`config.mk`:
```
export PLATFORM = asap7
export DESIGN_NAME = pc_fetch_unit_flat
export DESIGN_NICKNAME = d
export VERILOG_FILES = /design/src/rtl/pc_fetch_unit_pkg.sv /design/src/rtl/pc_fetch_unit_if.sv /design/src/rtl/pc_fetch_unit.sv /design/src/flat_wrapper.sv
export SDC_FILE = /design/constraint.sdc
export NUM_CORES = 1
export LEC_CHECK = 0
export ABC_AREA = 1
export BUFFER_PORTS_ARGS = -buffer_cell BUFx2_ASAP7_75t_R
export CORE_ASPECT_RATIO = 1.25
export CORE_MARGIN = 1
export CORE_UTILIZATION = 45
export CORNER = BC
export DETAILED_ROUTE_END_ITERATION = 16
export GPL_TIMING_DRIVEN = 0
export PLACE_DENSITY = 0.8
export SLEW_MARGIN = 15
export SYNTH_ARGS = -nofsm -noshare
export SYNTH_HDL_FRONTEND = slang
export SYNTH_SLANG_ARGS = --single-unit
```
`constraint.sdc`:
```
# times in ps, capacitances in fF
create_clock -name clk -period 245 [get_ports clk]
set_clock_uncertainty 15 [all_clocks]
set_input_delay 24.5 -clock clk [delete_from_list [all_inputs] [get_ports clk]]
set_output_delay 24.5 -clock clk [all_outputs]
set_load 1 [all_outputs]
```
`src/rtl/pc_fetch_unit_pkg.sv`:
```
// Shared definitions for the instruction-fetch front end.
// The reset PC lives here so exception/boot logic can reuse the same value.
package pc_fetch_unit_pkg;

    // Word address loaded on reset (byte address 0x0000_3000)
    localparam logic [29:0] PC_RESET_DEFAULT = 30'h0000_0C00;

    // Fetch sequencer states, 2-bit encoding
    typedef enum logic [1:0] {
        ST_FETCH    = 2'd0,
        ST_HOLD     = 2'd1,
        ST_WAIT_NPC = 2'd2
    } fetch_state_t;

endpackage

```
`src/rtl/pc_fetch_unit_if.sv`:
```
// Fetch-unit bus: instruction-memory request/ack, IR handoff to decode,
// next-PC feedback and the handoff counter.
interface pc_fetch_unit_if;
    logic [31:2] im_addr;
    logic        im_req;
    logic        im_ack;
    logic [31:0] im_rdata;
    logic [31:0] ir;
    logic [31:2] ir_pc;
    logic        ir_valid;
    logic        ir_ready;
    logic [31:2] npc;
    logic        npc_valid;
    logic [31:0] fetch_cnt;

    // Fetch unit side
    modport master (
        output im_addr, im_req, ir, ir_pc, ir_valid, fetch_cnt,
        input  im_ack, im_rdata, ir_ready, npc, npc_valid
    );

    // Memory / decode / next-PC side
    modport slave (
        input  im_addr, im_req, ir, ir_pc, ir_valid, fetch_cnt,
        output im_ack, im_rdata, ir_ready, npc, npc_valid
    );
endinterface

```
`src/rtl/pc_fetch_unit.sv`:
```
// Instruction-fetch front end: owns the PC, requests a word from instruction
// memory, latches it into IR and hands it to decode, then waits for the
// next-PC unit before fetching again. Every output comes straight from a
// register, so no input reaches an output combinationally.
module pc_fetch_unit
    import pc_fetch_unit_pkg::*;
#(
    parameter logic [29:0] RESET_PC = PC_RESET_DEFAULT
) (
    input  logic           clk,
    input  logic           rst,
    pc_fetch_unit_if.master bus
);

    fetch_state_t r_state;
    logic [29:0]  r_pc;
    logic         r_im_req;
    logic [31:0]  r_ir;
    logic [29:0]  r_ir_pc;
    logic         r_ir_valid;
    logic [31:0]  r_fetch_cnt;

    // im_req is a register rather than a decode of state so that it stays low
    // for the whole time rst is held, without a path from rst to the output.
    // An ack is honored only while that register is high.

    // Fetch sequencer: PC, request, IR capture, handoff and counter
    always_ff @(posedge clk) begin
        if (rst) begin
            r_state     <= ST_FETCH;
            r_pc        <= RESET_PC;
            r_im_req    <= 1'b0;
            r_ir        <= '0;
            r_ir_pc     <= '0;
            r_ir_valid  <= 1'b0;
            r_fetch_cnt <= '0;
        end else begin
            case (r_state)
                ST_FETCH: begin
                    if (r_im_req && bus.im_ack) begin
                        r_ir       <= bus.im_rdata;
                        r_ir_pc    <= r_pc;
                        r_ir_valid <= 1'b1;
                        r_im_req   <= 1'b0;
                        r_state    <= ST_HOLD;
                    end else begin
                        r_im_req <= 1'b1;
                    end
                end
                ST_HOLD: begin
                    if (bus.ir_ready) begin
                        r_ir_valid  <= 1'b0;
                        r_fetch_cnt <= r_fetch_cnt + 32'd1;
                        if (bus.npc_valid) begin
                            r_pc     <= bus.npc;
                            r_im_req <= 1'b1;
                            r_state  <= ST_FETCH;
                        end else begin
                            r_state <= ST_WAIT_NPC;
                        end
                    end
                end
                ST_WAIT_NPC: begin
                    if (bus.npc_valid) begin
                        r_pc     <= bus.npc;
                        r_im_req <= 1'b1;
                        r_state  <= ST_FETCH;
                    end
                end
                default: begin
                    r_state    <= ST_FETCH;
                    r_im_req   <= 1'b0;
                    r_ir_valid <= 1'b0;
                end
            endcase
        end
    end

    assign bus.im_addr   = r_pc;
    assign bus.im_req    = r_im_req;
    assign bus.ir        = r_ir;
    assign bus.ir_pc     = r_ir_pc;
    assign bus.ir_valid  = r_ir_valid;
    assign bus.fetch_cnt = r_fetch_cnt;

endmodule

```
`src/flat_wrapper.sv`:
```
// flat-port wrapper written by rule: the top's interface ports become plain ports
module pc_fetch_unit_flat import pc_fetch_unit_pkg::*;
#(
    parameter logic [29:0] RESET_PC = PC_RESET_DEFAULT
)
  (clk, rst, bus_im_addr, bus_im_req, bus_ir, bus_ir_pc, bus_ir_valid, bus_fetch_cnt, bus_im_ack, bus_im_rdata, bus_ir_ready, bus_npc, bus_npc_valid);
  pc_fetch_unit_if bus_i ();
  input  logic clk;
  input  logic rst;
  output wire logic [$bits(bus_i.im_addr)-1:0] bus_im_addr;
  output wire logic [$bits(bus_i.im_req)-1:0] bus_im_req;
  output wire logic [$bits(bus_i.ir)-1:0] bus_ir;
  output wire logic [$bits(bus_i.ir_pc)-1:0] bus_ir_pc;
  output wire logic [$bits(bus_i.ir_valid)-1:0] bus_ir_valid;
  output wire logic [$bits(bus_i.fetch_cnt)-1:0] bus_fetch_cnt;
  input wire logic [$bits(bus_i.im_ack)-1:0] bus_im_ack;
  input wire logic [$bits(bus_i.im_rdata)-1:0] bus_im_rdata;
  input wire logic [$bits(bus_i.ir_ready)-1:0] bus_ir_ready;
  input wire logic [$bits(bus_i.npc)-1:0] bus_npc;
  input wire logic [$bits(bus_i.npc_valid)-1:0] bus_npc_valid;
  assign bus_im_addr = bus_i.im_addr;
  assign bus_im_req = bus_i.im_req;
  assign bus_ir = bus_i.ir;
  assign bus_ir_pc = bus_i.ir_pc;
  assign bus_ir_valid = bus_i.ir_valid;
  assign bus_fetch_cnt = bus_i.fetch_cnt;
  assign bus_i.im_ack = bus_im_ack;
  assign bus_i.im_rdata = bus_im_rdata;
  assign bus_i.ir_ready = bus_ir_ready;
  assign bus_i.npc = bus_npc;
  assign bus_i.npc_valid = bus_npc_valid;
  pc_fetch_unit #(.RESET_PC(RESET_PC)) u_core (.clk(clk), .rst(rst), .bus(bus_i));
endmodule
```
==> results of run 1 <==
critical path, cell delays in order (launching register included):
cell,delay (ps)
DFFHQNx1,55
NAND2x1,22
NOR2x1,33
INVx2,28
BUFx2,31
OA21x2,21
BUFx2,14
sequential cells by signal, summed over array words and instances, names as in the netlist:
register              flops
u_core.bus.fetch_cnt     32
u_core.bus.im_addr       30
u_core.bus.im_req         1
u_core.bus.ir            32
u_core.bus.ir_pc         30
u_core.bus.ir_valid       1
u_core.r_state            2
stage by stage:
| stage | std cells | utilization | worst slack (ps) | power [uW] |
|---|---|---|---|---|
| after floorplan | 701 | - | 44.9 | 1090 |
| after global placement | 1007 | 0.550 | 29.6 | 1180 |
| after detailed placement | 1007 | 0.550 | 27.7 | 1190 |
| after CTS | 1248 | 0.663 | 21.4 | 2210 |
| after global routing | 1269 | 0.671 | 7.22 | 2280 |
| final | 1269 | 0.671 | 11.5 | 2240 |
worst min-delay path by stage:
stage          cells past startpoint                   to
4_1_cts                            5     u_core.bus.ir[8]
6_report                           5  u_core.bus.ir_valid
3_3_place_gp                       2     u_core.bus.ir[8]
2_1_floorplan                      1     u_core.bus.ir[0]
3_5_place_dp                       2    u_core.bus.ir[15]
5_1_grt                            5  u_core.bus.ir_valid
repair_timing:
item	4_1_cts	5_1_grt
hold endpoints to repair	74	21
endpoints found under the setup margin	0	0
hold buffers	209	21
routing by layer:
metal | vias up | track usage
M3 | 635 | 0.281
M6 | 0 | 0
M1 | 3085 | -
M2 | 4164 | 0.204
M5 | 0 | 0.0432
M4 | 171 | 0.0607
M7 | - | 0
power by group through the flow:
stage / registers [uW] / clock network [uW] / logic, uW
2_1_floorplan: 896 / 0 / 195
3_3_place_gp: 897 / 0 / 287
3_5_place_dp: 897 / 0 / 289
4_1_cts: 873 / 970 / 372
5_1_grt: 876 / 999 / 407
6_report: 875 / 973 / 396
layout make-up:
class                      instances  area, um^2
fill                             804        62.9
multi-input combinational        394        41.3
sequential                       128        37.3
timing repair buffer             422        30.8
inverter                         145        6.46
clock buffer                      20        4.48
tap                              114        3.32
buffer                            34        2.62
clock inverter                    12        1.95
layout by cell type (no fill, tap or decap), types with 12 or more instances in the layout:
master	instances
NOR2x1	55
NAND3x1	12
BUFx10	16
NAND2x1	47
NOR2x2	13
INVx1	139
AND2x2	12
BUFx2	450
OA21x2	184
OAI21x1	17
AO21x1	14
DFFHQNx1	128
logic make-up (layout without fill, tap and decap cells):
family          count (synthesis)  after routing  share of synthesized area
compound gates                224            224                      0.264
buf+inv                       179            633                      0.104
flops                         128            128                      0.425
simple gates                  170            170                      0.207
==> impl_table.tex, run 1 <==
\begin{tabular}{lr}
\hline
Metric & Value \\
\hline
\multicolumn{2}{l}{\textbf{Outcome}} \\
Run status & completed \\
\multicolumn{2}{l}{\textbf{Global route}} \\
Vias in the first global route & 7,799 \\
Global-route wire length before repair & 3880 um \\
Total congestion overflow after global routing & 0 \\
GRT Total Usage & 0.122 \\
Largest net degree at the start of global routing & 17 \\
\multicolumn{2}{l}{\textbf{Logic synthesis}} \\
Dominant cell type by area after synthesis & DFFHQNx1 \\
Post-synthesis sequential element count & 128 \\
Library cell with the highest instance count after synthesis & OA21x2 \\
Post-synth top cells & 184 x OA21x2, 139 x INVx1, 128 x DFFHQNx1 \\
Post-synthesis instance area & 87.8 um\^{}2 \\
Commonest register cell after synthesis & DFFHQNx1 \\
Count of unique library cells instantiated by Yosys & 28 \\
Synthesized instance count & 701 \\
Yosys warnings & 1 \\
Total nets after synthesis & 768 \\
Biggest area contributors in the synthesized netlist & DFFHQNx1 43\%, OA21x2 21\%, INVx1 6.9\%, NOR2x1 5.5\%, NAND2x1 4.7\% \\
Yosys top cell area share & 0.425 \\
Fraction of registers with async set/reset & 0 \\
Sequential-to-total area share from yosys stat & 0.425 \\
Post-Synthesis Mean Instance Area & 0.125 um\^{}2 \\
\multicolumn{2}{l}{\textbf{Placement}} \\
Post-detailed-placement cell area & 105 um\^{}2 \\
Global placer's final weighted congestion & 0.568 \\
Detailed-placement wirelength estimate & 1570 um \\
Count of input and output buffers & 192 \\
\multicolumn{2}{l}{\textbf{Floorplanning}} \\
Starting Density & 0.459 \\
Die area & 255 um\^{}2 \\
Top Ports & 193 \\
Horiz. Die Dim & 14.5 um \\
Die Ht & 17.6 um \\
Standard cell core area & 191 um\^{}2 \\
Std cell rows & 57 \\
\multicolumn{2}{l}{\textbf{CTS}} \\
Clock slew at the register clock pins of the worst setup and hold paths & 13 ps \\
Maximum buffer depth of the clock tree & 2 \\
Gates resized, CTS repair & 0 \\
CTS H-tree lvls & 4 \\
Number of clock buffers inserted by TritonCTS & 17 \\
Source-to-sink clock delay at the later pin of the worst-skew pair & 62 ps \\
Count of clock tree sinks & 128 \\
Post-CTS Repair Setup Buffers & 0 \\
TritonCTS clock tree & built \\
Clock root buffer & BUFx4 \\
\multicolumn{2}{l}{\textbf{Power and ir drop}} \\
Internal power & 1650 uW \\
Fraction of power consumed by the clock network & 0.434 \\
Maximum resistive drop on vdd & 0.00737 V \\
Power Dens Cells & 17,500 nW/um\^{}2 \\
Leakage Power & 0.0810 uW \\
NetSw & 598 uW \\
Share of total power in sequential cells & 0.390 \\
Sw frac & 0.266 \\
Portion of total power attributed to combinational logic & 0.177 \\
\multicolumn{2}{l}{\textbf{Routing}} \\
Amount of wire on M3 after detailed routing & 1380 um \\
Post-detailed-route count of antenna-violating nets & 0 \\
Length of the first detailed-routing pass in iterations & 4 \\
Remaining DRCs & 0 \\
DR vias/cell & 6.35 \\
Total via count in the routed design & 8,055 \\
Routed WL per cell & 2.09 um \\
1st-iter DRT viols & 99 \\
Total routed wire length on the M2 layer & 772 um \\
DRT Wirelength & 2650 um \\
Highest metal used & M5 \\
Routed length on M4 & 333 um \\
\multicolumn{2}{l}{\textbf{Cells and area}} \\
Cell area after layout & 128 um\^{}2 \\
Area growth from synthesis to final layout & 46.2\% \\
Total Nets Final & 1,209 \\
Share of final-layout standard cells stronger than drive strength 1 & 0.617 \\
Number of diodes & 0 \\
\multicolumn{2}{l}{\textbf{Timing}} \\
Final setup violation count & 0 \\
Setup total negative slack & 0 ps \\
Number of endpoints with negative hold slack in the final report & 0 \\
Time the final worst path needs with I/O delays and setup & 234 ps \\
Highest clock rate & 4.28 GHz \\
Worst Hold Slack & 3.00 ps \\
Final period util & 0.953 \\
Relative slew margins & 0.804 \\
Final Slew Violations & 0 \\
Unrepaired setup endpoints after global routing & no \\
Measured slew at the worst slew-check pin & 62.8 ps \\
\multicolumn{2}{l}{\textbf{Flow run}} \\
Total of max-cap violations & 0 \\
\multicolumn{2}{l}{\textbf{Setup path}} \\
Startpoint of the worst-slack reg-to-reg timing path & u\_core.r\_state[1] \\
Crit path DAT & 273 ps \\
Startpoint types & flop \\
Cell count of the worst reg-to-reg path & 6 \\
Setup Crit Path Kind & flop to flop \\
Termination of the worst setup path & u\_core.bus.ir[13] \\
Setup slack, reg-to-reg & 11 ps \\
Data required time of the worst path & 284 ps \\
CP endpoint kind & flop \\
Largest fanout on the critical path & 10 \\
Launching element of the worst setup path & u\_core.r\_state[1] \\
Reg2reg end & u\_core.bus.ir[13] \\
\multicolumn{2}{l}{\textbf{Min path}} \\
Hold Path Class & primary input to flop \\
Hold Path Origin & bus\_ir\_ready \\
\hline
\end{tabular}
No activity file was read; power rests on OpenSTA's default activity.
==> inputs of run 2 (changes only) <==
--- a/config.mk
+++ b/config.mk
@@ -14,6 +14,7 @@
 export DETAILED_ROUTE_END_ITERATION = 16
 export GPL_TIMING_DRIVEN = 0
 export PLACE_DENSITY = 0.8
+export RECOVER_POWER = 100
 export SLEW_MARGIN = 15
 export SYNTH_ARGS = -nofsm -noshare
 export SYNTH_HDL_FRONTEND = slang
==> constraint.sdc (replaced) <==
# times in ps, capacitances in fF
create_clock -name clk -period 300 [get_ports clk]
set_clock_uncertainty 15 [all_clocks]
set_input_delay 30 -clock clk [delete_from_list [all_inputs] [get_ports clk]]
set_output_delay 30 -clock clk [all_outputs]
set_load 1 [all_outputs]
==> run 2 against run 1 <==
Effect of this change: routed wire length fell by 4.7%; sequential power shrank 18%; count of clock-buffer cells in the layout stayed put; register-to-register slack better by 46 ps.
==> impl_table.tex, run 2 (synthesized netlist as in run 1, its figures left out) <==
\begin{tabular}{lr}
\hline
Metric & Value \\
\hline
\multicolumn{2}{l}{\textbf{Cells and area}} \\
Number of filler instances in the final layout & 822 \\
Number of diodes & 0 \\
Final non-filler cell total & 1,252 \\
Leading cell types in the layout, fill and taps excluded & 438 x BUFx2, 184 x OA21x2, 144 x INVx1 \\
Share of final-layout standard cells stronger than drive strength 1 & 0.599 \\
Most common cell after layout, fill and taps aside & BUFx2 \\
Area growth from synthesis to final layout & 43.7\% \\
Total Nets Final & 1,192 \\
\multicolumn{2}{l}{\textbf{Routing}} \\
Routed WL per cell & 2.02 um \\
Routed length on M4 & 303 um \\
Total routed wire length on the M2 layer & 774 um \\
Amount of wire on M3 after detailed routing & 1350 um \\
Total via count in the routed design & 7,830 \\
1st-iter DRT viols & 76 \\
Remaining DRCs & 0 \\
DRT Wirelength & 2530 um \\
DR vias/cell & 6.25 \\
Post-detailed-route count of antenna-violating nets & 0 \\
Length of the first detailed-routing pass in iterations & 4 \\
\multicolumn{2}{l}{\textbf{Floorplanning}} \\
Horiz. Die Dim & 14.5 um \\
Die area & 255 um\^{}2 \\
Std cell rows & 57 \\
Starting Density & 0.459 \\
Top Ports & 193 \\
Standard cell core area & 191 um\^{}2 \\
Die Ht & 17.6 um \\
\multicolumn{2}{l}{\textbf{CTS}} \\
Clock root buffer & BUFx4 \\
CTS H-tree lvls & 4 \\
Number of hold buffers added after cts & 204 \\
Post-CTS Repair Setup Buffers & 0 \\
Count of clock tree sinks & 128 \\
Number of clock buffers inserted by TritonCTS & 17 \\
Clock slew at the register clock pins of the worst setup and hold paths & 13 ps \\
Gates resized, CTS repair & 0 \\
Source-to-sink clock delay at the later pin of the worst-skew pair & 63 ps \\
TritonCTS clock tree & built \\
Maximum buffer depth of the clock tree & 2 \\
\multicolumn{2}{l}{\textbf{Setup path}} \\
Crit path DAT & 280 ps \\
Largest stage delay on the critical path & 48 ps \\
Cell count of the worst reg-to-reg path & 6 \\
CP max stage cell & DFFHQNx1 \\
Data required time of the worst path & 338 ps \\
Cells traversed along the worst timing path & NAND3x1, NOR2x1, NAND3x1, NOR2x2, AND2x2, NOR2x2 \\
Reg2reg end & u\_core.bus.fetch\_cnt[19] \\
Largest fanout on the critical path & 7 \\
Launching element of the worst setup path & u\_core.r\_state[1] \\
Setup slack, reg-to-reg & 58 ps \\
Startpoint of the worst-slack reg-to-reg timing path & u\_core.r\_state[1] \\
Startpoint types & flop \\
CP endpoint kind & flop \\
Setup Crit Path Kind & flop to flop \\
\multicolumn{2}{l}{\textbf{Timing}} \\
Final setup violation count & 0 \\
Time the final worst path needs with I/O delays and setup & 242 ps \\
Final Slew Violations & 0 \\
Setup total negative slack & 0 ps \\
Unrepaired setup endpoints after global routing & no \\
Measured slew at the worst slew-check pin & 71.2 ps \\
Final period util & 0.807 \\
Number of endpoints with negative hold slack in the final report & 0 \\
Worst Hold Slack & 3.25 ps \\
Highest clock rate & 4.13 GHz \\
Post-layout worst setup margin & 57.8 ps \\
Relative slew margins & 0.777 \\
\multicolumn{2}{l}{\textbf{Placement}} \\
Global placer's final weighted congestion & 0.568 \\
Count of input and output buffers & 192 \\
Detailed-placement wirelength estimate & 1570 um \\
Post-placement cell count & 1,007 \\
Post-placement setup slack & 82.7 ps \\
\multicolumn{2}{l}{\textbf{Power and ir drop}} \\
Power consumption & 1820 uW \\
Power Dens Cells & 14,400 nW/um\^{}2 \\
Leakage Power & 0.0794 uW \\
Maximum resistive drop on vdd & 0.00617 V \\
\multicolumn{2}{l}{\textbf{Min path}} \\
Number of instances on the worst hold path & 5 \\
Worst Hold Path EP & u\_core.bus.im\_addr[11] \\
Hold Path Class & primary input to flop \\
Hold Path Origin & bus\_npc[9] \\
\multicolumn{2}{l}{\textbf{Global route}} \\
Total congestion overflow after global routing & 0 \\
Global-route wire length before repair & 3880 um \\
GRT Total Usage & 0.121 \\
Vias in the first global route & 7,782 \\
Largest net degree at the start of global routing & 17 \\
\multicolumn{2}{l}{\textbf{Outcome}} \\
Run status & completed \\
\multicolumn{2}{l}{\textbf{Flow run}} \\
Total of max-cap violations & 0 \\
\hline
\end{tabular}
-- run 2: cell types whose count changed in the layout (fill, tap and decap cells not counted), sizes merged --
cell	before	now
BUF	476	459
-- run 2: per-stage QoR --
| stage | utilization | area [um^2] |
|---|---|---|
| floorplan | - | 87.8 |
| finish | 0.660 | 126 |
| CTS | 0.661 | 126 |
| global placement | 0.550 | 105 |
| detailed placement | 0.550 | 105 |
| global route | 0.660 | 126 |
-- run 2: routing by layer --
layer  global-route usage  vias to the layer above  part of all wire
M1                      -                     3054                 -
M2                  0.209                     4079              0.31
M3                  0.278                      570              0.53
M4                 0.0615                      127              0.12
M5                 0.0353                        0             0.040
M6                      0                        0                 0
M7                      0                        -                 0
-- run 2: how the worst max path moves through the flow --
stage | endpoint | slack [ps] | depth (start not counted)
after global routing | u_core.bus.fetch_cnt[19] | 51 | 6
after CTS | u_core.bus.ir[11] | 76 | 6
final | u_core.bus.fetch_cnt[19] | 58 | 6
after global placement | u_core.bus.ir_pc[26] | 85 | 5
after detailed placement | u_core.bus.fetch_cnt[15] | 83 | 6
after floorplan | u_core.bus.fetch_cnt[29] | 100 | 6
-- run 2: layout make-up --
class                           count  area (um^2)  area share
Multi-Input combinational cell    394         40.6       0.322
Tap cell                          114         3.32      0.0264
Buffer                             34         2.52      0.0200
Inverter                          145         6.39      0.0506
Timing Repair Buffer              405         29.5       0.234
Sequential cell                   128         37.3       0.296
Clock inverter                     12         1.95      0.0155
Clock buffer                       20         4.48      0.0355
-- run 2: worst max-delay path, delay by kind of cell, from the launching register on --
| family | cells | cell delay (ps) |
|---|---|---|
| flip-flops | 1 | 48 |
| AND/OR/NAND/NOR | 6 | 165 |
-- run 2: where the power goes --
part | leakage, uW | total (uW) | switching [uW] | internal (uW)
Clock | 0.00544 | 792 | 332 | 460
Combinational | 0.0531 | 314 | 134 | 180
Sequential | 0.0209 | 714 | 13.0 | 701
==> inputs of run 3 (changes only) <==
==> constraint.sdc (replaced) <==
# times in ps, capacitances in fF
create_clock -name clk -period 250 [get_ports clk]
set_clock_uncertainty 15 [all_clocks]
set_input_delay 25 -clock clk [delete_from_list [all_inputs] [get_ports clk]]
set_output_delay 25 -clock clk [all_outputs]
set_load 1 [all_outputs]
==> run 3 against run 2 <==
Effect of this change: final area up 1.1%; combinational power up 23%; setup slack worse by 41 ps; maximum frequency up 3.9%; sequential cell count unchanged; count of clock-buffer cells in the layout unchanged; sequential power up 20%.
==> impl_table.tex, run 3 (synthesized netlist as in run 1, its figures left out) <==
\begin{tabular}{lr}
\hline
Metric & Value \\
\hline
\multicolumn{2}{l}{\textbf{Timing}} \\
Number of endpoints with negative hold slack in the final report & 0 \\
Post-layout worst setup margin & 17.0 ps \\
Measured slew at the worst slew-check pin & 69.7 ps \\
Highest clock rate & 4.29 GHz \\
Relative slew margins & 0.782 \\
Setup total negative slack & 0 ps \\
Final setup violation count & 0 \\
Unrepaired setup endpoints after global routing & no \\
Final period util & 0.932 \\
Time the final worst path needs with I/O delays and setup & 233 ps \\
Final Slew Violations & 0 \\
\multicolumn{2}{l}{\textbf{Placement}} \\
Count of input and output buffers & 192 \\
Post-placement setup slack & 32.7 ps \\
Post-placement cell count & 1,007 \\
Detailed-placement wirelength estimate & 1570 um \\
Post-detailed-placement cell area & 105 um\^{}2 \\
Global placer's final weighted congestion & 0.568 \\
\multicolumn{2}{l}{\textbf{CTS}} \\
Count of clock tree sinks & 128 \\
Gates resized, CTS repair & 0 \\
Clock root buffer & BUFx4 \\
TritonCTS clock tree & built \\
Number of clock buffers inserted by TritonCTS & 17 \\
CTS H-tree lvls & 4 \\
Source-to-sink clock delay at the later pin of the worst-skew pair & 62 ps \\
Clock slew at the register clock pins of the worst setup and hold paths & 13 ps \\
Maximum buffer depth of the clock tree & 2 \\
\multicolumn{2}{l}{\textbf{Cells and area}} \\
Most common cell after layout, fill and taps aside & BUFx2 \\
Final non-filler cell total & 1,269 \\
Total Nets Final & 1,209 \\
Cell area after layout & 128 um\^{}2 \\
Number of diodes & 0 \\
Util after Layout & 0.667 \\
Leading cell types in the layout, fill and taps excluded & 455 x BUFx2, 184 x OA21x2, 143 x INVx1 \\
Area growth from synthesis to final layout & 45.4\% \\
Share of final-layout standard cells stronger than drive strength 1 & 0.608 \\
\multicolumn{2}{l}{\textbf{Routing}} \\
Routed WL per cell & 2.09 um \\
DR vias/cell & 6.36 \\
Post-detailed-route count of antenna-violating nets & 0 \\
1st-iter DRT viols & 109 \\
Routed length on M4 & 334 um \\
Remaining DRCs & 0 \\
Highest metal used & M5 \\
Total via count in the routed design & 8,066 \\
Total routed wire length on the M2 layer & 770 um \\
DRT Wirelength & 2650 um \\
Length of the first detailed-routing pass in iterations & 4 \\
Amount of wire on M3 after detailed routing & 1380 um \\
\multicolumn{2}{l}{\textbf{Global route}} \\
Total congestion overflow after global routing & 0 \\
Vias in the first global route & 7,799 \\
Global-route wire length before repair & 3880 um \\
Largest net degree at the start of global routing & 17 \\
GRT Total Usage & 0.122 \\
\multicolumn{2}{l}{\textbf{Setup path}} \\
Data required time of the worst path & 288 ps \\
Largest fanout on the critical path & 6 \\
Dominant delay contributor by cell family on the critical path & simple AND/OR/NAND/NOR gates \\
CP endpoint kind & flop \\
CP max stage cell & DFFHQNx1 \\
Cells traversed along the worst timing path & NOR2x1, NAND2x1, NOR2x1, NAND3x1, NOR2x2, AND2x2, NOR2x2 \\
Setup Crit Path Kind & flop to flop \\
Buffers and inverters on the worst path & 0 \\
Crit path DAT & 271 ps \\
Largest stage delay on the critical path & 50 ps \\
Startpoint types & flop \\
\multicolumn{2}{l}{\textbf{Floorplanning}} \\
Standard cell core area & 191 um\^{}2 \\
Starting Density & 0.459 \\
Horiz. Die Dim & 14.5 um \\
Top Ports & 193 \\
Die Ht & 17.6 um \\
Die area & 255 um\^{}2 \\
Std cell rows & 57 \\
\multicolumn{2}{l}{\textbf{Power and ir drop}} \\
Maximum resistive drop on vdd & 0.00719 V \\
Power Dens Cells & 17,200 nW/um\^{}2 \\
Leakage Power & 0.0803 uW \\
\multicolumn{2}{l}{\textbf{Flow run}} \\
Total of max-cap violations & 0 \\
\multicolumn{2}{l}{\textbf{Outcome}} \\
Run status & completed \\
\multicolumn{2}{l}{\textbf{Min path}} \\
Hold Path Class & primary input to flop \\
\hline
\end{tabular}
==> run 3: timing repair <==
| item | in CTS | in global routing |
|---|---|---|
| hold buffers | 209 | 21 |
| endpoints found under the hold margin | 74 | 21 |
| setup buffers | 0 | 0 |
==> run 3: per-stage QoR <==
step | hold slack (ps) | power (uW)
2_1_floorplan | 15.6 | 1070
3_3_place_gp | 27.0 | 1160
3_5_place_dp | 27.1 | 1160
4_1_cts | -5.77 | 2170
5_1_grt | 1.82 | 2240
6_report | 4.03 | 2200
==> run 3: power by group <==
| part | total, uW | internal, uW | leakage (uW) | switching [uW] |
|---|---|---|---|---|
| combinational | 387 | 221 | 0.0540 | 166 |
| clock | 955 | 551 | 0.00544 | 404 |
| sequential | 857 | 841 | 0.0209 | 16.2 |
| total | 2200 | 1610 | 0.0803 | 586 |
==> run 3: metal layers <==
metal | up-vias | track usage
M6 | 0 | 0
M4 | 169 | 0.0607
M3 | 616 | 0.281
M2 | 4194 | 0.204
M5 | 0 | 0.0432
M1 | 3087 | -
M7 | - | 0
==> run 3: area by class of cell <==
cell class              count  area (um^2)
plain buffers              34         2.52
flip-flops and latches    128         37.3
well taps                 114         3.32
inverters                 145         6.40
multi-input cells         394         40.8
fillers                   817         63.6
clock buffers              20         4.48
clock inverters            12         1.95
repair buffers            422         30.8
==> run 3: worst paths after layout <==
kind / from / end / slack [ps] / depth (start not counted)
min: bus_ir_ready / u_core.bus.ir_valid / 4 / 5
max: u_core.bus.fetch_cnt[0] / u_core.bus.fetch_cnt[19] / 17 / 7
max reg2reg: u_core.bus.fetch_cnt[0] / u_core.bus.fetch_cnt[19] / 17 / 7
min reg2reg: u_core.bus.fetch_cnt[1] / u_core.bus.fetch_cnt[1] / 29 / 1
==> run 3: worst min-delay path: cells and delay by family <==
family,cells,cell delay [ps]
buf+inv,2,28
compound gates,3,38
